Note: the PDK is modified. The flow below ran on IHP SG13G2 with a modified .lib file, in which the cells' delays, pin capacitances and power were randomly rescaled. The results are therefore not those of the original IHP SG13G2. The other PDK files (.lef, .gds, wire RC) are unchanged.

==> src/rtl/wb_route_pkg.sv <==
// wb_route_pkg: shared FSM state encoding and destination-select constants
// for the write-back router. The choice constants match the operand-source
// mux encoding so both blocks agree on what choice=1 means.
package wb_route_pkg;

  typedef enum logic [1:0] {
    IDLE    = 2'd0,
    AC_WR   = 2'd1,
    MEM_REQ = 2'd2,
    DONE    = 2'd3
  } state_e;

  localparam logic CHOICE_AC  = 1'b1;
  localparam logic CHOICE_MEM = 1'b0;

endpackage

==> src/rtl/wb_route_if.sv <==
// wb_route_if: write-back request, accumulator and memory-write signals.
//   master: request source / memory model side (drives wr_valid, data_in,
//           addr_in, choice, mem_ack)
//   slave : wb_route side (drives wr_ready, ac_out, ac_we, mem_req,
//           mem_addr, mem_data, err)
interface wb_route_if #(
  parameter int unsigned DATA_W = 8,
  parameter int unsigned ADDR_W = 8
);

  logic              wr_valid;
  logic              wr_ready;
  logic [DATA_W-1:0] data_in;
  logic [ADDR_W-1:0] addr_in;
  logic              choice;
  logic [DATA_W-1:0] ac_out;
  logic              ac_we;
  logic              mem_req;
  logic [ADDR_W-1:0] mem_addr;
  logic [DATA_W-1:0] mem_data;
  logic              mem_ack;
  logic              err;

  modport master (
    output wr_valid, data_in, addr_in, choice, mem_ack,
    input  wr_ready, ac_out, ac_we, mem_req, mem_addr, mem_data, err
  );

  modport slave (
    input  wr_valid, data_in, addr_in, choice, mem_ack,
    output wr_ready, ac_out, ac_we, mem_req, mem_addr, mem_data, err
  );

endinterface

==> src/rtl/wb_timer.sv <==
// wb_timer: saturating wait counter for memory-write acknowledge timeout.
//   clk, reset : clock, synchronous active-high reset
//   clear      : zero the count (takes priority over enable)
//   enable     : count this cycle (saturates at LIMIT, never wraps)
//   done_c     : combinational; this enabled cycle brings the count to LIMIT
module wb_timer #(
  parameter int unsigned LIMIT = 15,
  localparam int unsigned CNT_W = (LIMIT < 1) ? 1 : $clog2(LIMIT + 1)
) (
  input  logic clk,
  input  logic reset,
  input  logic clear,
  input  logic enable,
  output logic done_c
);

  logic [CNT_W-1:0] count;

  // Counter register with saturation at LIMIT
  always_ff @(posedge clk) begin
    if (reset) begin
      count <= '0;
    end else if (clear) begin
      count <= '0;
    end else if (enable && (count < CNT_W'(LIMIT))) begin
      count <= count + CNT_W'(1);
    end
  end

  // Flags the increment that makes the count reach LIMIT
  assign done_c = enable && ((32'(count) + 32'd1) >= LIMIT);

endmodule

==> src/rtl/wb_route.sv <==
// wb_route: routes a write-back result either into the accumulator or out as
// a memory write with acknowledge timeout.
//   clk, reset : clock, synchronous active-high reset
//   bus        : wb_route_if.slave -- request handshake (wr_valid/wr_ready,
//                data_in, addr_in, choice), accumulator (ac_out, ac_we),
//                memory write (mem_req, mem_addr, mem_data, mem_ack), err
module wb_route
  import wb_route_pkg::*;
#(
  parameter int unsigned DATA_W  = 8,
  parameter int unsigned ADDR_W  = 8,
  parameter int unsigned TIMEOUT = 15
) (
  input  logic        clk,
  input  logic        reset,
  wb_route_if.slave   bus
);

  state_e            state_q, state_d;
  logic [DATA_W-1:0] ac_q, ac_d;
  logic [DATA_W-1:0] mdata_q, mdata_d;
  logic [ADDR_W-1:0] maddr_q, maddr_d;
  logic              wr_ready_q, wr_ready_d;
  logic              ac_we_q, ac_we_d;
  logic              mem_req_q, mem_req_d;
  logic              err_q, err_d;
  logic              tmr_clear, tmr_enable, tmr_done_c;

  wb_timer #(.LIMIT(TIMEOUT)) u_timer (
    .clk    (clk),
    .reset  (reset),
    .clear  (tmr_clear),
    .enable (tmr_enable),
    .done_c (tmr_done_c)
  );

  // State and output registers
  always_ff @(posedge clk) begin
    if (reset) begin
      state_q    <= IDLE;
      ac_q       <= '0;
      mdata_q    <= '0;
      maddr_q    <= '0;
      wr_ready_q <= 1'b1;
      ac_we_q    <= 1'b0;
      mem_req_q  <= 1'b0;
      err_q      <= 1'b0;
    end else begin
      state_q    <= state_d;
      ac_q       <= ac_d;
      mdata_q    <= mdata_d;
      maddr_q    <= maddr_d;
      wr_ready_q <= wr_ready_d;
      ac_we_q    <= ac_we_d;
      mem_req_q  <= mem_req_d;
      err_q      <= err_d;
    end
  end

  // Next-state and next-output logic
  always_comb begin
    state_d    = state_q;
    ac_d       = ac_q;
    mdata_d    = mdata_q;
    maddr_d    = maddr_q;
    err_d      = err_q;
    tmr_clear  = 1'b0;
    tmr_enable = 1'b0;

    case (state_q)
      IDLE: begin
        if (bus.wr_valid && wr_ready_q) begin
          if (bus.choice == CHOICE_AC) begin
            state_d = AC_WR;
            ac_d    = bus.data_in;
          end else begin
            state_d   = MEM_REQ;
            maddr_d   = bus.addr_in;
            mdata_d   = bus.data_in;
            tmr_clear = 1'b1;
          end
        end
      end
      AC_WR: state_d = IDLE;
      MEM_REQ: begin
        // An acknowledge stops the count, so it beats a same-cycle timeout
        tmr_enable = !bus.mem_ack;
        if (bus.mem_ack) begin
          state_d = DONE;
        end else if (tmr_done_c) begin
          state_d = DONE;
          err_d   = 1'b1;
        end
      end
      DONE:    state_d = IDLE;
      default: state_d = IDLE;
    endcase

    // Status outputs are registered copies of the upcoming state
    wr_ready_d = (state_d == IDLE);
    ac_we_d    = (state_d == AC_WR);
    mem_req_d  = (state_d == MEM_REQ);
  end

  assign bus.wr_ready = wr_ready_q;
  assign bus.ac_out   = ac_q;
  assign bus.ac_we    = ac_we_q;
  assign bus.mem_req  = mem_req_q;
  assign bus.mem_addr = maddr_q;
  assign bus.mem_data = mdata_q;
  assign bus.err      = err_q;

endmodule

==> src/flat_wrapper.sv <==
// flat-port wrapper written by rule: the top's interface ports become plain ports
module wb_route_flat import wb_route_pkg::*;
#(
  parameter int unsigned DATA_W  = 8,
  parameter int unsigned ADDR_W  = 8,
  parameter int unsigned TIMEOUT = 15
)
  (clk, reset, bus_wr_valid, bus_data_in, bus_addr_in, bus_choice, bus_mem_ack, bus_wr_ready, bus_ac_out, bus_ac_we, bus_mem_req, bus_mem_addr, bus_mem_data, bus_err);
  wb_route_if #(.DATA_W(DATA_W), .ADDR_W(ADDR_W)) bus_i ();
  input  logic clk;
  input  logic reset;
  input wire logic [$bits(bus_i.wr_valid)-1:0] bus_wr_valid;
  input wire logic [$bits(bus_i.data_in)-1:0] bus_data_in;
  input wire logic [$bits(bus_i.addr_in)-1:0] bus_addr_in;
  input wire logic [$bits(bus_i.choice)-1:0] bus_choice;
  input wire logic [$bits(bus_i.mem_ack)-1:0] bus_mem_ack;
  output wire logic [$bits(bus_i.wr_ready)-1:0] bus_wr_ready;
  output wire logic [$bits(bus_i.ac_out)-1:0] bus_ac_out;
  output wire logic [$bits(bus_i.ac_we)-1:0] bus_ac_we;
  output wire logic [$bits(bus_i.mem_req)-1:0] bus_mem_req;
  output wire logic [$bits(bus_i.mem_addr)-1:0] bus_mem_addr;
  output wire logic [$bits(bus_i.mem_data)-1:0] bus_mem_data;
  output wire logic [$bits(bus_i.err)-1:0] bus_err;
  assign bus_i.wr_valid = bus_wr_valid;
  assign bus_i.data_in = bus_data_in;
  assign bus_i.addr_in = bus_addr_in;
  assign bus_i.choice = bus_choice;
  assign bus_i.mem_ack = bus_mem_ack;
  assign bus_wr_ready = bus_i.wr_ready;
  assign bus_ac_out = bus_i.ac_out;
  assign bus_ac_we = bus_i.ac_we;
  assign bus_mem_req = bus_i.mem_req;
  assign bus_mem_addr = bus_i.mem_addr;
  assign bus_mem_data = bus_i.mem_data;
  assign bus_err = bus_i.err;
  wb_route #(.DATA_W(DATA_W), .ADDR_W(ADDR_W), .TIMEOUT(TIMEOUT)) u_core (.clk(clk), .reset(reset), .bus(bus_i));
endmodule
==> config.mk <==
export PLATFORM = ihp-sg13g2
export DESIGN_NAME = wb_route_flat
export DESIGN_NICKNAME = d
export VERILOG_FILES = /design/src/rtl/wb_route_pkg.sv /design/src/rtl/wb_route_if.sv /design/src/rtl/wb_timer.sv /design/src/rtl/wb_route.sv /design/src/flat_wrapper.sv
export SDC_FILE = /design/constraint.sdc
export NUM_CORES = 1
export LEC_CHECK = 0
export ABC_AREA = 1
export BUFFER_PORTS_ARGS = -buffer_cell sg13g2_buf_2
export CAP_MARGIN = 20
export CORE_UTILIZATION = 44
export CTS_BUF_LIST = sg13g2_buf_8
export CTS_CLUSTER_DIAMETER = 50
export CTS_CLUSTER_SIZE = 6
export DETAILED_ROUTE_END_ITERATION = 10
export LIB_FILES = /design/modified/sg13g2_stdcell_typ_1p20V_25C.lib
export PLACE_DENSITY = 0.72
export SLEW_MARGIN = 25
export SYNTH_ARGS = -nofsm -noshare
export SYNTH_HDL_FRONTEND = slang
export SYNTH_SLANG_ARGS = --single-unit
==> constraint.sdc <==
create_clock -name clk -period 0.8 [get_ports clk]
set_clock_uncertainty 0.1 [all_clocks]
set_input_delay 0.08 -clock clk [delete_from_list [all_inputs] [get_ports clk]]
set_output_delay 0.08 -clock clk [all_outputs]
set_load 0.005 [all_outputs]
==> ihp-sg13g2_excerpts/config.mk <==
# Excerpt of ihp-sg13g2/config.mk
# The design's config.mk overrides what is set with ?=.
export DONT_USE_CELLS += \
sg13g2_lgcp_1 \
sg13g2_sighold \
sg13g2_slgcp_1 \
sg13g2_dfrbp_2
export CORE_MARGIN ?= 17.5
export PLACE_DENSITY ?= 0.65
export MIN_ROUTING_LAYER    ?= Metal2
export MAX_ROUTING_LAYER    ?= Metal5
==> ihp-sg13g2_excerpts/tech.lef <==
# Excerpt of ihp-sg13g2/lef/sg13g2_tech.lef
LAYER Metal1
  TYPE ROUTING ;
  DIRECTION HORIZONTAL ;
  PITCH 0.42 ;
  WIDTH 0.16 ;
END Metal1
LAYER Metal2
  TYPE ROUTING ;
  DIRECTION VERTICAL ;
  PITCH 0.48 ;
  WIDTH 0.20 ;
END Metal2
LAYER Metal3
  TYPE ROUTING ;
  DIRECTION HORIZONTAL ;
  PITCH 0.42 ;
  WIDTH 0.20 ;
END Metal3
LAYER Metal4
  TYPE ROUTING ;
  DIRECTION VERTICAL ;
  PITCH 0.48 ;
  WIDTH 0.20 ;
END Metal4
LAYER Metal5
  TYPE ROUTING ;
  DIRECTION HORIZONTAL ;
  PITCH 0.42 ;
  WIDTH 0.20 ;
END Metal5
# Excerpt of ihp-sg13g2/lef/sg13g2_stdcell.lef
SITE CoreSite
  CLASS CORE ;
  SIZE 0.48 BY 3.78 ;
END CoreSite
==> ihp-sg13g2_excerpts/setRC.tcl <==
# Excerpt of ihp-sg13g2/setRC.tcl
# Resistance in kohm and capacitance in pF, per um of wire. Final timing uses extracted values instead.
set_layer_rc -layer Metal2 -resistance 2.53519E-03 -capacitance 1.69121E-04
set_layer_rc -layer Metal3 -resistance 1.54329E-03 -capacitance 1.82832E-04
set_layer_rc -layer Metal4 -resistance 6.31424E-04 -capacitance 1.66454E-04
set_layer_rc -layer Metal5 -resistance 6.84051E-04 -capacitance 8.57431E-05
set_wire_rc -signal -resistance 2.07259E-03 -capacitance 1.73072E-04
set_wire_rc -clock -resistance 2.48603E-03 -capacitance 1.44812E-04
==> ihp-sg13g2_excerpts/modified/cells.lib <==
/* Modified .lib (not the original IHP SG13G2 values) */
/* Excerpt of the modified library that the flow read. It holds, for a selection of cell families,
   the type with the most total area after synthesis of the first run. Some cells of the worst setup
   path after layout of the first run are included. Some of that path's arcs have their delay table,
   with only the index points near the path's slews and loads. Further tables are examples, with
   their first few index points only. Everything else is left out. */
/* /design/modified/sg13g2_stdcell_typ_1p20V_25C.lib (modified) */
library (sg13g2_stdcell_typ_1p20V_25C) {
  delay_model : table_lookup;
  capacitive_load_unit (1,pf);
  leakage_power_unit : "1pW";
  time_unit : "1ns";
  voltage_unit : "1V";
  input_threshold_pct_fall : 50;
  input_threshold_pct_rise : 50;
  nom_voltage : 1.2;
  output_threshold_pct_fall : 50;
  output_threshold_pct_rise : 50;
  slew_lower_threshold_pct_fall : 20;
  slew_lower_threshold_pct_rise : 20;
  slew_upper_threshold_pct_fall : 80;
  slew_upper_threshold_pct_rise : 80;
  power_lut_template (POWER_7x7ds1) {
    variable_1 : input_transition_time;
    variable_2 : total_output_net_capacitance;
  }
  lu_table_template (TIMING_DELAY_7x7ds1) {
    variable_1 : input_net_transition;
    variable_2 : total_output_net_capacitance;
  }
  power_lut_template (passive_POWER_7x1ds1) {
    variable_1 : input_transition_time;
  }
  cell (sg13g2_buf_2) {
    area : 9.072;
    pin (X) {
      direction : "output";
      function : "A";
      max_capacitance : 0.6;
      timing () {
        related_pin : "A";
        timing_sense : positive_unate;
        timing_type : combinational;
        cell_rise (TIMING_DELAY_7x7ds1) {
          index_1 ("0.0186, 0.0966, 0.174");
          index_2 ("0.001, 0.0468");
          values ( \
            "0.0392478, 0.0883414", \
            "0.0654559, 0.115306", \
            "0.0824131, 0.1333" \
          );
        }
        cell_fall (TIMING_DELAY_7x7ds1) {
          index_1 ("0.0186, 0.0966, 0.174");
          index_2 ("0.001, 0.0468");
          values ( \
            "0.0427334, 0.0857976", \
            "0.0681301, 0.112104", \
            "0.0848274, 0.130135" \
          );
        }
      }
    }
    pin (A) {
      direction : "input";
      capacitance : 0.00272403;
    }
  }
  cell (sg13g2_buf_8) {
    area : 23.5872;
    cell_leakage_power : 1219.13;
    pin (X) {
      direction : "output";
      function : "A";
      max_capacitance : 2.4;
    }
    pin (A) {
      direction : "input";
      capacitance : 0.00890841;
    }
  }
  cell (sg13g2_dfrbpq_1) {
    area : 48.9888;
    cell_leakage_power : 964.875;
    pin (Q) {
      direction : "output";
      function : "IQ";
      max_capacitance : 0.3;
      timing () {
        related_pin : "CLK";
        timing_sense : non_unate;
        timing_type : rising_edge;
        cell_rise (TIMING_DELAY_7x7ds1) {
          index_1 ("0.0186, 0.0966, 0.174");
          index_2 ("0.001, 0.0234");
          values ( \
            "0.0984766, 0.13958", \
            "0.122146, 0.163612", \
            "0.138318, 0.179707" \
          );
        }
      }
    }
    pin (CLK) {
      direction : "input";
      capacitance : 0.00282507;
      internal_power () {
        rise_power (passive_POWER_7x1ds1) {
          index_1 ("0.0186, 0.0966");
          values ( \
            "0.0113782, 0.0109803" \
          );
        }
      }
    }
    pin (D) {
      direction : "input";
      capacitance : 0.00144801;
    }
    pin (RESET_B) {
      direction : "input";
      capacitance : 0.00518839;
    }
    ff (IQ,IQN) {
      clear : "RESET_B'";
      clocked_on : "CLK";
      next_state : "D";
    }
  }
  cell (sg13g2_dlygate4sd3_1) {
    area : 16.3296;
    pin (X) {
      direction : "output";
      function : "A";
      max_capacitance : 0.3;
      timing () {
        related_pin : "A";
        timing_sense : positive_unate;
        timing_type : combinational;
        cell_fall (TIMING_DELAY_7x7ds1) {
          index_1 ("0.0186, 0.0966");
          index_2 ("0.001, 0.0234");
          values ( \
            "0.251251, 0.305936", \
            "0.281452, 0.336121" \
          );
        }
      }
    }
    pin (A) {
      direction : "input";
      capacitance : 0.00156182;
    }
  }
  cell (sg13g2_inv_1) {
    area : 5.4432;
    cell_leakage_power : 110.886;
    pin (Y) {
      direction : "output";
      function : "!(A)";
      max_capacitance : 0.3;
    }
    pin (A) {
      direction : "input";
      capacitance : 0.00341227;
    }
  }
  cell (sg13g2_inv_2) {
    area : 7.2576;
    pin (Y) {
      direction : "output";
      function : "!(A)";
      max_capacitance : 0.6;
      timing () {
        related_pin : "A";
        timing_sense : negative_unate;
        timing_type : combinational;
        cell_rise (TIMING_DELAY_7x7ds1) {
          index_1 ("0.0186, 0.0966");
          index_2 ("0.001, 0.0468");
          values ( \
            "0.0119808, 0.0564824", \
            "0.0225545, 0.0848997" \
          );
        }
      }
    }
    pin (A) {
      direction : "input";
      capacitance : 0.00675311;
    }
  }
  cell (sg13g2_nand2_1) {
    area : 7.2576;
    cell_leakage_power : 199.052;
    pin (Y) {
      direction : "output";
      function : "!(A*B)";
      max_capacitance : 0.3;
      timing () {
        related_pin : "B";
        timing_sense : negative_unate;
        timing_type : combinational;
        cell_fall (TIMING_DELAY_7x7ds1) {
          index_1 ("0.0186, 0.0966");
          index_2 ("0.001, 0.0234, 0.039");
          values ( \
            "0.0203353, 0.0743415, 0.111278", \
            "0.0346228, 0.0957348, 0.133126" \
          );
        }
      }
      internal_power () {
        related_pin : "B";
        rise_power (POWER_7x7ds1) {
          index_1 ("0.0186, 0.0966, 0.174");
          index_2 ("0.001, 0.0234, 0.039");
          values ( \
            "0.00209078, 0.00224892, 0.00222247", \
            "0.00192727, 0.00210301, 0.00210858", \
            "0.00205197, 0.00203692, 0.00207669" \
          );
        }
      }
    }
    pin (A) {
      direction : "input";
      capacitance : 0.00331882;
    }
    pin (B) {
      direction : "input";
      capacitance : 0.00342484;
    }
  }
  cell (sg13g2_nor2_2) {
    area : 10.8864;
    cell_leakage_power : 356.601;
    pin (Y) {
      direction : "output";
      function : "!(A+B)";
      max_capacitance : 0.3;
      timing () {
        related_pin : "B";
        timing_sense : negative_unate;
        timing_type : combinational;
        cell_rise (TIMING_DELAY_7x7ds1) {
          index_1 ("0.0186, 0.0966");
          index_2 ("0.001, 0.0234");
          values ( \
            "0.0242275, 0.0774674", \
            "0.0402362, 0.103929" \
          );
        }
      }
      internal_power () {
        related_pin : "B";
        rise_power (POWER_7x7ds1) {
          index_1 ("0.0186, 0.0966, 0.174");
          index_2 ("0.001, 0.0234");
          values ( \
            "0.00426589, 0.00507726", \
            "0.00421742, 0.00450635", \
            "0.00454561, 0.00443922" \
          );
        }
      }
    }
    pin (A) {
      direction : "input";
      capacitance : 0.00545512;
    }
    pin (B) {
      direction : "input";
      capacitance : 0.00526806;
    }
  }
  cell (sg13g2_o21ai_1) {
    area : 9.072;
    cell_leakage_power : 305.202;
    pin (Y) {
      direction : "output";
      function : "!((A1+A2)*B1)";
      max_capacitance : 0.3;
      timing () {
        related_pin : "A1";
        timing_sense : negative_unate;
        timing_type : combinational;
        cell_rise (TIMING_DELAY_7x7ds1) {
          index_1 ("0.0186, 0.0966, 0.174");
          index_2 ("0.001, 0.0234, 0.039");
          values ( \
            "0.0554784, 0.18561, 0.274717", \
            "0.0791391, 0.212507, 0.301848", \
            "0.0945237, 0.235525, 0.325193" \
          );
        }
      }
    }
    pin (A1) {
      direction : "input";
      capacitance : 0.00387728;
    }
    pin (A2) {
      direction : "input";
      capacitance : 0.00384169;
    }
    pin (B1) {
      direction : "input";
      capacitance : 0.00369107;
    }
  }
  cell (sg13g2_tiehi) {
    area : 7.2576;
    cell_leakage_power : 91.7444;
    pin (L_HI) {
      direction : "output";
      function : "1";
    }
  }
}
The following results are with the modified .lib, not the original.
; ---- Word-level counts from Yosys, hierarchy flattened
; Cells that the tools add are included.
[word_totals]
reg_bits = 34
input_bits = 21
output_inout_bits = 28
elab_cells = 40
[classes]
add_sub_neg = 2
magnitude_cmp = 2
n_eq_ne = 5
mux = 9
bitwise = 2
reduce_logical = 11
[op_table]
columns = cell, count
row1 = 3-bit AND reduction, 3
row2 = 2-bit two-way mux, 4
row3 = "2-bit == test, second input constant", 3
row4 = 2-bit one-hot mux with 3 select lines, 1
row5 = "4-bit by 1-bit adder with 5-bit output, second input constant", 1
row6 = "5-bit by 4-bit greater-or-equal comparator with 1-bit output, second input constant", 1
row7 = "4-bit by 1-bit adder with 4-bit output, second input constant", 1
row8 = "2-bit by 1-bit == test with 1-bit output, second input constant", 2
row9 = 2-bit logical NOT, 2
row10 = "4-bit < comparator, second input constant", 1
row11 = 1-bit two-way mux, 4
row12 = 2-bit OR reduction, 2
row13 = 1-bit logical AND, 3
row14 = 1-bit inverter, 2
row15 = 1-bit logical NOT, 1

; ---- Depth between registers and ports, before layout
; Gate-level depths: netlist of the first run.
[logic_depth]
depth_word = 7
depth_mapped = 8
ltp_nobuf = 8

; ---- Cells and area by module
; Synthesis of the first run repeated with hierarchy kept, for this count alone.
[unflattened]
hier_cells = 218
hier_area_um2 = 3215.1
[by_module_without_submodules]
columns = module, instances, cells_each, area_each_um2, seq_area_each_um2
row1 = wb_route, 1, 186, 2796.0, 1469.7
row2 = wb_timer, 1, 32, 419.1, 196.0

; ---- Worst setup path before layout of the first run
; Ideal clock, no wire load.
[synth_path]
kind = register to register
from = register u_core.state_q[1]
to = register u_core.maddr_q[0] (netlist: u_core.bus.mem_addr[0])
setup_ns = 0.073
arrival_time_ns = 0.479
required_ns = 0.627
slack_ns = 0.148
path_stages_with_launch = 7
path_buffers = 2
synth_period_minus_slack_ns = 0.652
path_cell_list = dfrbpq_1 > nor2_2 > nand3b_1 > buf_4 > buf_4 > nor2_2 > nor2_2
[synth_between]
elab_chain_cells = 2
[synth_lines]
columns = element, line_no
row1 = start: declaration, wb_route.sv:19  ; state_e state_q, state_d;
row2 = start signal: assignment, wb_route.sv:49  ; state_q <= state_d;
row3 = 2-bit logical NOT, wb_route.sv:70  ; case (state_q)
row4 = 3-bit AND reduction (no source line), -
row5 = end signal: assignment, wb_route.sv:52  ; maddr_q <= maddr_d;
row6 = end: declaration, wb_route.sv:22  ; logic [ADDR_W-1:0] maddr_q, maddr_d;
; No other way between the ends.
; A chain may end at the register's enable or synchronous reset.

; ---- Use of the excerpt's cells after synthesis of the first run
[synth_cells_by_type]
columns = cell_type, count, total_area_um2
row1 = dfrbpq_1, 34, 1665.6
row2 = nand2_1, 48, 348.4
row3 = nor2_2, 30, 326.6
row4 = inv_1, 15, 81.6
row5 = buf_8, 2, 47.2
row6 = o21ai_1, 1, 9.1
row7 = inv_2, 1, 7.3
row8 = tiehi, 1, 7.3
row9 = types not in the excerpt (8), 64, 629.6
row10 = total, 196, 3122.6

; ---- Worst setup path after layout of the first run, arc by arc
; Extracted parasitics: loads include the wires, and delays are computed at the effective capacitance, not at the whole load.
[layout_path_start]
kind = input to register
port_arrival_ns = 0.0800
[layout_arcs]
columns = cell_type, arc, edges, wire_delay_in_ns, input_slew_ns, fanout, output_load_pF, arc_delay_ns, out_arrival_ns
row1 = dlygate4sd3_1, A to X, fall to fall, 0.0000, 0.0001, 1, 0.0035, 0.2501, 0.3301
row2 = buf_2, A to X, fall to fall, 0.0000, 0.0267, 2, 0.0118, 0.0555, 0.3856
row3 = inv_2, A to Y, fall to rise, 0.0001, 0.0213, 6, 0.0357, 0.0459, 0.4316
row4 = buf_8, A to X, rise to rise, 0.0011, 0.0520, 7, 0.0326, 0.0590, 0.4916
row5 = buf_2, A to X, rise to rise, 0.0007, 0.0211, 7, 0.0417, 0.0829, 0.5753
row6 = nand2_1, B to Y, rise to fall, 0.0014, 0.0656, 1, 0.0063, 0.0428, 0.6195
row7 = nor2_2, B to Y, fall to rise, 0.0000, 0.0293, 1, 0.0038, 0.0333, 0.6528
[layout_path_end]
arrival_time_ns = 0.6529
required_ns = 0.7397
slack_ns = 0.0868

The following results are with the modified .lib, not the original.
==> qor.yml, run 1 <==
run_status:
  outcome: "completed"
min_path:
  min_path_type: "in -> reg"
  hp-start: "bus_data_in[5]"
  min_to: "u_core.bus.mem_data[5]"
  hold_depth: 3
clock_tree:
  cts_tree: "built"
  clock_sinks: 34
  cts_root_buf: "buf_8"
  numCtsBuffers: 9
  htreeDepth: 3
  insertion_delay_ps: 120
  path_clk_slew_ps: 20
  clk_path_buf_depth: 2
critical_path:
  endpoint_kind: "register"
  required_ps: 740
  path_cells: "dlygate4sd3_1 > buf_2 > inv_2 > buf_8 > buf_2 > nand2_1 > nor2_2"
  cpMaxStageDelayCell: "dlygate4sd3_1"
  rrSetupSlack_ps: 110
  max_stage_delay_ps: 250
  arrival_ps: 650
  cp_max_fo: 7
  r2r-end: "u_core.u_timer.count[2]"
  worstRegToRegCells: 6
  reg2reg_from: "u_core.state_q[0]"
  startpoint_type: "input pin"
  crit_type: "in -> reg"
  cp_common_cell: "buf_2"
power:
  power.switching_uw: 789
  powerDensity_nw_per_um2: 986
  pwr-share-comb: 0.112
  p_leak_uw: 0.299
  switching_share: 0.186
  pwr-share-clk: 0.281
  intPower_uw: 3460
  total_power_uw: 4250
  seq_power_share: 0.606
  ir_drop_uv: 9190
timing:
  hold_viol_final: 0
  period_minus_slack_ps: 713
  worst_pin_slew_ps: 159
  fmax_mhz: 1400
  rsz0062_at_grt: "no"
  setup_viol: 0
  finalMaxSlewViolations: 0
  post-route-period-util: 0.891
  tns_ps: 0
  hold_slack_ps: 6.34
  drv_fanout: 0
  relSlewSlack: 0.937
route:
  vias: 1424
  first_pass_iters: 4
  wl_per_cell_um: 18.5
  wl_metal3_mm: 2.50
  drc: 0
  detail-route-antenna-nets: 0
  initialDrtViolationCount: 51
  wl_mm: 5.77
  via_per_inst: 4.56
  wl_metal2_mm: 3.26
  wl_metal4_um: 13
finish:
  drive_gt1_frac: 0.333
  mostFrequentLayoutCells: "49 x buf_2, 48 x nand2_1, 34 x dfrbpq_1, 34 x tiehi, 30 x nor2_2"
  final_area_um2: 4310
  ff_latch_area_um2: 1670
  nets: 329
  final_common_cell: "buf_2"
  antenna_cells: 0
  fill_cells: 343
  syn2layout_area_growth_pct: 38.0
  fin_util: 0.650
  multi_input_area_um2: 1270
floorplanning:
  die_y_um: 119
  die_x_um: 119
  rows: 21
  ios: 49
  nWellTaps: 0
  fp.coreArea_um2: 6630
  dieArea_um2: 14200
  start_util: 0.471
grt:
  grt_antenna_before_repair: 0
  grtUsageTotal: 0.0589
  grt_pass1_vias: 1465
  grt_pass1_wl_mm: 8.88
  overflow: 0
  grt_max_degree: 9
synthesis:
  syn_avg_cell_area_um2: 15.9
  synthCells: 196
  yosys_warnings: 1
  syn-cell-area_um2: 3120
  ys_ff_latch: 34
  yosysSeqAreaShare: 0.533
  yosys.cell_types.count: 16
flow_run:
  maxCapViolCount: 0
placed_design:
  place_hpwl_mm: 4.31
  port_buffers: 48
  place.gp.congestion: 0.488
  dpl-instance-area_um2: 3830
[layer usage]
metal / vias up / GRT usage / part of all wire
Metal4: 0 / 0 / 0.0023
Metal1: 809 / - / -
Metal2: 611 / 0.147 / 0.56
Metal5: - / 0 / 0
Metal3: 4 / 0.0950 / 0.43
[cell families after synthesis]
group / Yosys count / share of synthesized area
and+or+nand+nor: 138 / 0.404
DFF: 34 / 0.533
buffers and inverters: 22 / 0.0575
AOI/OAI and AO/OA: 1 / 0.00291
other: 1 / 0.00232
[flip-flops by register name, indices dropped and copies added, names as in the netlist]
| name | count |
|---|---|
| u_core.u_timer.count | 4 |
| u_core.bus.ac_we | 1 |
| u_core.bus.ac_out | 8 |
| u_core.bus.wr_ready | 1 |
| u_core.bus.mem_addr | 8 |
| u_core.bus.err | 1 |
| u_core.bus.mem_req | 1 |
| u_core.state_q | 2 |
| u_core.bus.mem_data | 8 |
[synth_stat cells]
cell | instances | area (um2)
nand3b_1 | 9 | 114
buf_8 | 2 | 47.2
inv_2 | 1 | 7.26
buf_1 | 2 | 14.5
nand3_1 | 4 | 36.3
nand2b_1 | 10 | 90.7
buf_4 | 2 | 29.0
o21ai_1 | 1 | 9.07
nor2_1 | 25 | 181
dfrbpq_1 | 34 | 1670
nor2_2 | 30 | 327
nand2b_2 | 10 | 145
nor2b_1 | 2 | 18.1
nand2_1 | 48 | 348
tiehi | 1 | 7.26
inv_1 | 15 | 81.6
[worst max-delay path by stage]
stage,endpoint,slack (ps),from
after floorplan,u_core.bus.mem_addr[0],150,u_core.state_q[1]
after global placement,u_core.bus.mem_data[6],130,bus_wr_valid
after detailed placement,u_core.bus.mem_data[2],110,u_core.state_q[0]
after CTS,u_core.bus.mem_addr[0],40,reset
after global routing,u_core.bus.mem_data[5],50,reset
final,u_core.bus.mem_addr[2],90,reset
[critical path, delay by kind of cell]
kind	cells	cell delay, ps
AND/OR/NAND/NOR	2	70
buffers and inverters	5	500
[stage by stage]
stage | setup WS (ps) | std cells
floorplan | 148 | 229
global placement | 132 | 283
detailed placement | 112 | 283
CTS | 38.8 | 312
global route | 49.6 | 312
finish | 86.8 | 312
[power by group through the flow]
stage	combinational, uW	sequential [uW]	clock [uW]
after floorplan	281	2590	0
after global placement	437	2580	0
after detailed placement	442	2590	0
after CTS	480	2580	1210
after global routing	534	2590	1290
final	478	2580	1190
[what timing repair did]
item / CTS / global route
setup buffers: 0 / 0
hold buffers: 14 / 0
resized for setup: 0 / 1
hold endpoints to repair: 14 / 0
setup endpoints to repair: 0 / 2
[area by class of cell]
cell class                      count  share of cell area
Inverter                           16              0.0211
Multi-Input combinational cell    139               0.295
Tie cell                           34              0.0573
Timing Repair Buffer               74               0.184
Clock inverter                      6             0.00758
Clock buffer                        9              0.0493
Sequential cell                    34               0.387
Power figures use the tool's default switching activity.
==> inputs of run 2 (changes only) <==
--- a/config.mk
+++ b/config.mk
@@ -9,12 +9,13 @@
 export BUFFER_PORTS_ARGS = -buffer_cell sg13g2_buf_2
 export CAP_MARGIN = 20
 export CORE_UTILIZATION = 44
-export CTS_BUF_LIST = sg13g2_buf_8
+export CTS_BUF_LIST = sg13g2_buf_4 sg13g2_buf_8 sg13g2_buf_16
 export CTS_CLUSTER_DIAMETER = 50
 export CTS_CLUSTER_SIZE = 6
 export DETAILED_ROUTE_END_ITERATION = 10
 export LIB_FILES = /design/modified/sg13g2_stdcell_typ_1p20V_25C.lib
 export PLACE_DENSITY = 0.72
+export SKIP_CTS_REPAIR_TIMING = 1
 export SLEW_MARGIN = 25
 export SYNTH_ARGS = -nofsm -noshare
 export SYNTH_HDL_FRONTEND = slang
The following results are with the modified .lib, not the original.
==> run 2 against run 1 <==
Worst setup slack worse by 9.2 ps; cell count is 0.96% higher; critical endpoint unchanged; clock-buffer cell count unchanged; first-iteration DRC count is 24% lower.
==> qor.yml, run 2 (synthesis gave the netlist of run 1 again) <==
run_status:
  outcome: "completed"
clock_tree:
  clock_sinks: 34  # unchanged
  path_clk_slew_ps: 30  # about the same
  cts_root_buf: "buf_4"
  clk_path_buf_depth: 2  # unchanged
  numCtsBuffers: 9  # unchanged
  htreeDepth: 3  # unchanged
  cts_tree: "built"
  insertion_delay_ps: 150  # +30 ps
finish:
  nets: 332  # +0.91%
  antenna_cells: 0  # unchanged
  syn2layout_area_growth_pct: 36.9
  drive_gt1_frac: 0.327  # -0.00635
  fin_cells: 315  # +0.96%
  mostFrequentLayoutCells: "49 x buf_2, 48 x nand2_1, 34 x dfrbpq_1, 34 x tiehi, 30 x nor2_2"
  ff_latch_area_um2: 1670  # unchanged
  final_common_cell: "buf_2"
  fill_cells: 355  # +3.5%
  multi_input_area_um2: 1270  # unchanged
critical_path:
  cpMaxStageDelayCell: "dlygate4sd3_1"
  path_buf_inv: 5  # unchanged
  reg2reg_from: "u_core.state_q[0]"
  arrival_ps: 700  # +50 ps
  critPathTopFamily: "buffers and inverters"
  r2r-end: "u_core.bus.mem_data[2]"
  cp_max_fo: 7  # unchanged
  rrSetupSlack_ps: 120  # about the same
  cp.depth: 7  # unchanged
  cp_common_cell: "buf_2"
  crit_type: "in -> reg"
  endpoint_kind: "register"
  path_cells: "dlygate4sd3_1 > buf_2 > inv_1 > buf_8 > buf_2 > nand2_1 > nor2_2"
  max_stage_delay_ps: 250  # about the same
  cp-endpoint: "u_core.bus.mem_addr[2]"
  required_ps: 770  # +30 ps
  worstRegToRegCells: 6  # unchanged
  startpoint_type: "input pin"
  setup.worst_path.start: "reset"
grt:
  grtUsageTotal: 0.0565  # -0.00246
  grt_max_degree: 9  # unchanged
  grt_antenna_before_repair: 0  # unchanged
  grt_pass1_wl_mm: 8.42  # -5.1%
  overflow: 0  # unchanged
  grt_pass1_vias: 1421  # -3.0%
power:
  switching_share: 0.184  # -0.00193
  power.switching_uw: 705  # -11%
  powerDensity_nw_per_um2: 896  # -9.1%
  pwr-share-comb: 0.126  # +0.014
  p_leak_uw: 0.296  # -0.80%
  pwr-share-clk: 0.203  # -0.078
  ir_drop_uv: 9540  # +3.9%
  seq_power_share: 0.671  # +0.065
  intPower_uw: 3130  # -9.6%
min_path:
  min_path_type: "in -> reg"
timing:
  tns_ps: 0  # unchanged
  post-route-period-util: 0.903  # +0.0115
  finalMaxSlewViolations: 0  # unchanged
  drv_fanout: 0  # unchanged
  hold_viol_final: 0  # unchanged
  setup_viol: 0  # unchanged
  relSlewSlack: 0.937  # about the same
  fmax_mhz: 1380  # -1.3%
  period_minus_slack_ps: 722  # +9.19 ps
  rsz0062_at_grt: "no"
  worst_pin_slew_ps: 157  # -1.33 ps
floorplanning:
  start_util: 0.471  # unchanged
  die_x_um: 119  # unchanged
  dieArea_um2: 14200  # unchanged
  rows: 21  # unchanged
  fp.coreArea_um2: 6630  # unchanged
  nWellTaps: 0  # unchanged
  ios: 49  # unchanged
  die_y_um: 119  # unchanged
route:
  via_per_inst: 4.56  # -0.19%
  detail-route-antenna-nets: 0  # unchanged
  vias: 1435  # +0.77%
  drc: 0  # unchanged
  wl_per_cell_um: 18.6  # +0.30%
  first_pass_iters: 4  # unchanged
  wl_mm: 5.85  # +1.3%
  initialDrtViolationCount: 39  # -24%
placed_design:
  place.gp.congestion: 0.488  # unchanged
  port_buffers: 48  # unchanged
  place_hpwl_mm: 4.31  # unchanged
  placed_cells: 283  # unchanged
flow_run:
  maxCapViolCount: 0  # unchanged
-- run 2: cell types whose count changed in the layout (fill, tap and decap cells not counted) --
cell,delta
buf_4,+9
dlygate4sd3_1,+3
inv_2,-1
inv_1,+1
buf_8,-9
-- run 2: layer usage --
metal,part of all wire,vias to the layer above,wire (um),global-route usage
Metal1,-,814,-,-
Metal2,0.57,615,3360,0.135
Metal3,0.42,6,2460,0.0956
Metal4,0.0038,0,22,0
Metal5,0,-,0,0
-- run 2: area by class of cell --
cell class	count	area share
Timing Repair Buffer	77	0.197
Sequential cell	34	0.390
Clock buffer	9	0.0306
Inverter	16	0.0208
Tie cell	34	0.0577
Multi-Input combinational cell	139	0.297
Clock inverter	6	0.00764
-- run 2: stage by stage --
| stage | power (uW) | utilization | area, um2 | setup slack (ps) | hold WS, ps |
|---|---|---|---|---|---|
| 3_5_place_dp | 3030 | 0.578 | 3830 | 112 | 73.8 |
| 4_1_cts | 3820 | 0.603 | 4000 | 106 | -84.1 |
| 3_3_place_gp | 3020 | 0.578 | 3830 | 132 | 74.0 |
| 5_1_grt | 4000 | 0.645 | 4270 | 42.2 | 20.0 |
| 6_report | 3830 | 0.645 | 4270 | 77.6 | 18.3 |
| 2_1_floorplan | 2870 | - | 3360 | 148 | 23.7 |
-- run 2: worst reg2reg max path: stages (launching register included) --
cell and delay [ps]:
dfrbpq_1 120, nor2_2 60, nand3b_1 130, buf_1 110, nand2b_2 20, nand2_1 30, nor2_2 30
-- run 2: power by group through the flow --
stage / registers [uW] / clock network (uW) / logic (uW)
final: 2570 / 777 / 484
after CTS: 2570 / 806 / 445
after detailed placement: 2590 / 0 / 442
after global routing: 2580 / 874 / 543
after global placement: 2580 / 0 / 437
after floorplan: 2590 / 0 / 281
-- run 2: worst min path at each step --
stage | slack (ps) | endpoint | cells past startpoint | startpoint
6_report | 20 | u_core.bus.mem_req | 6 | bus_mem_ack
4_1_cts | -80 | u_core.bus.ac_we | 2 | reset
3_3_place_gp | 70 | u_core.bus.ac_we | 2 | reset
3_5_place_dp | 70 | u_core.bus.ac_we | 2 | reset
2_1_floorplan | 20 | u_core.bus.ac_we | 1 | reset
5_1_grt | 20 | u_core.bus.ac_we | 5 | bus_wr_valid
==> inputs of run 3 (changes only) <==
--- a/config.mk
+++ b/config.mk
@@ -9,7 +9,6 @@
 export BUFFER_PORTS_ARGS = -buffer_cell sg13g2_buf_2
 export CAP_MARGIN = 20
 export CORE_UTILIZATION = 44
-export CTS_BUF_LIST = sg13g2_buf_4 sg13g2_buf_8 sg13g2_buf_16
 export CTS_CLUSTER_DIAMETER = 50
 export CTS_CLUSTER_SIZE = 6
 export DETAILED_ROUTE_END_ITERATION = 10
The following results are with the modified .lib, not the original.
==> run 3 against run 2 <==
Clock power rose by 11%; non-clock buffer count did not move; maximum frequency barely moved; clock-buffer cell count rose by 6; worst hold slack barely moved; sequential power barely moved; core utilization rose by 0.33 points; critical path type unchanged; critical endpoint unchanged.
==> qor.yml, run 3 (synthesis gave the netlist of run 1 again) <==
run_status:
  outcome: "completed"
grt:
  grt_pass1_wl_mm: 8.45  # +0.25%
  overflow: 0  # unchanged
  grt_antenna_before_repair: 0  # unchanged
  grtUsageTotal: 0.0566  # +0.000145
  grt_pass1_vias: 1419  # -0.14%
  grt_max_degree: 9  # unchanged
timing:
  rsz0062_at_grt: "no"
  drv_fanout: 0  # unchanged
  hold_slack_ps: 17.8  # -0.468 ps
  tns_ps: 0  # unchanged
  relSlewSlack: 0.938  # about the same
  hold_viol_final: 0  # unchanged
  final_critical_path_setup_slack_ps: 77.3  # -0.361 ps
  worst_pin_slew_ps: 156  # -0.865 ps
  setup_viol: 0  # unchanged
  finalMaxSlewViolations: 0  # unchanged
  period_minus_slack_ps: 723  # +0.361 ps
  post-route-period-util: 0.903  # about the same
  fmax_mhz: 1380  # about the same
placed_design:
  place.gp.congestion: 0.488  # unchanged
  port_buffers: 48  # unchanged
  place_hpwl_mm: 4.31  # unchanged
  post-place-ws_ps: 112  # unchanged
route:
  wl_metal4_um: 29  # +32%
  wl_metal3_mm: 2.51  # +1.8%
  detail-route-antenna-nets: 0  # unchanged
  initialDrtViolationCount: 40  # +2.6%
  drc: 0  # unchanged
  vias: 1444  # +0.63%
  wl_per_cell_um: 18.6  # +0.15%
  via_per_inst: 4.58  # +0.63%
  wl_mm: 5.86  # +0.15%
  wl_metal2_mm: 3.32  # -1.2%
  first_pass_iters: 4  # unchanged
power:
  ir_drop_uv: 9830  # +3.0%
  powerDensity_nw_per_um2: 912  # +1.7%
  p_leak_uw: 0.296  # -0.21%
clock_tree:
  clk_path_buf_depth: 2  # unchanged
  htreeDepth: 3  # unchanged
  insertion_delay_ps: 150  # about the same
  path_clk_slew_ps: 30  # about the same
  numCtsBuffers: 9  # unchanged
  cts_tree: "built"
  cts_root_buf: "buf_4"
  clock_sinks: 34  # unchanged
finish:
  mostFrequentLayoutCells: "55 x buf_2, 48 x nand2_1, 34 x dfrbpq_1, 34 x tiehi, 30 x nor2_2"
  antenna_cells: 0  # unchanged
  drive_gt1_frac: 0.346  # +0.0190
  syn2layout_area_growth_pct: 37.6
  nets: 332  # unchanged
  final_common_cell: "buf_2"
critical_path:
  endpoint_kind: "register"
  path_buf_inv: 5  # unchanged
  startpoint_type: "input pin"
  max_stage_delay_ps: 250  # about the same
  arrival_ps: 700  # about the same
  crit_type: "in -> reg"
  cp_max_fo: 7  # unchanged
  required_ps: 780  # about the same
  path_cells: "dlygate4sd3_1 > buf_2 > inv_1 > buf_8 > buf_2 > nand2_1 > nor2_2"
  cp_common_cell: "buf_2"
  cpMaxStageDelayCell: "dlygate4sd3_1"
  critPathTopFamily: "buffers and inverters"
floorplanning:
  die_x_um: 119  # unchanged
  fp.coreArea_um2: 6630  # unchanged
  nWellTaps: 0  # unchanged
  rows: 21  # unchanged
  die_y_um: 119  # unchanged
  dieArea_um2: 14200  # unchanged
  start_util: 0.471  # unchanged
  ios: 49  # unchanged
min_path:
  min_path_type: "in -> reg"
flow_run:
  maxCapViolCount: 0  # unchanged
run 3: changes by cell type in the layout (fill, tap and decap cells not counted), sizes merged:
cell and delta:
buf +6, inv -6
run 3: tightest hold or removal path, delay by kind of cell:
kind,cells,cell delay [ps]
and+or+nand+nor,4,90
buffers and inverters,2,70
run 3: metrics by stage:
| stage | total power, uW | std cells | area (um2) | utilization |
|---|---|---|---|---|
| 2_1_floorplan | 2870 | 229 | 3360 | - |
| 3_3_place_gp | 3020 | 283 | 3830 | 0.578 |
| 3_5_place_dp | 3030 | 283 | 3830 | 0.578 |
| 4_1_cts | 3910 | 298 | 4020 | 0.606 |
| 5_1_grt | 4090 | 315 | 4300 | 0.648 |
| 6_report | 3920 | 315 | 4300 | 0.648 |
run 3: power by group:
| part | internal [uW] | switching, uW |
|---|---|---|
| registers | 2530 | 37.7 |
| clock network | 445 | 417 |
| logic | 239 | 246 |
run 3: area by class of cell:
class,instances,area (um2)
clock buffer,15,185
fill,351,2330
inverter,16,88.9
multi-input combinational,139,1270
sequential,34,1670
tie,34,247
timing repair buffer,77,840
run 3: layer usage:
layer | share of wire | track usage
Metal3 | 0.43 | 0.0956
Metal2 | 0.57 | 0.135
Metal4 | 0.0050 | 0
Metal5 | 0 | 0
run 3: path summary, 6_finish.rpt:
check                       startpoint                      to  slack [ps]  cells past startpoint
setup reg to reg     u_core.state_q[0]  u_core.bus.mem_data[2]         120                      6
setup / recovery                 reset  u_core.bus.mem_addr[2]          80                      7
hold / removal             bus_mem_ack      u_core.bus.mem_req          20                      6
hold reg to reg   u_core.bus.ac_out[1]    u_core.bus.ac_out[1]         100                      2
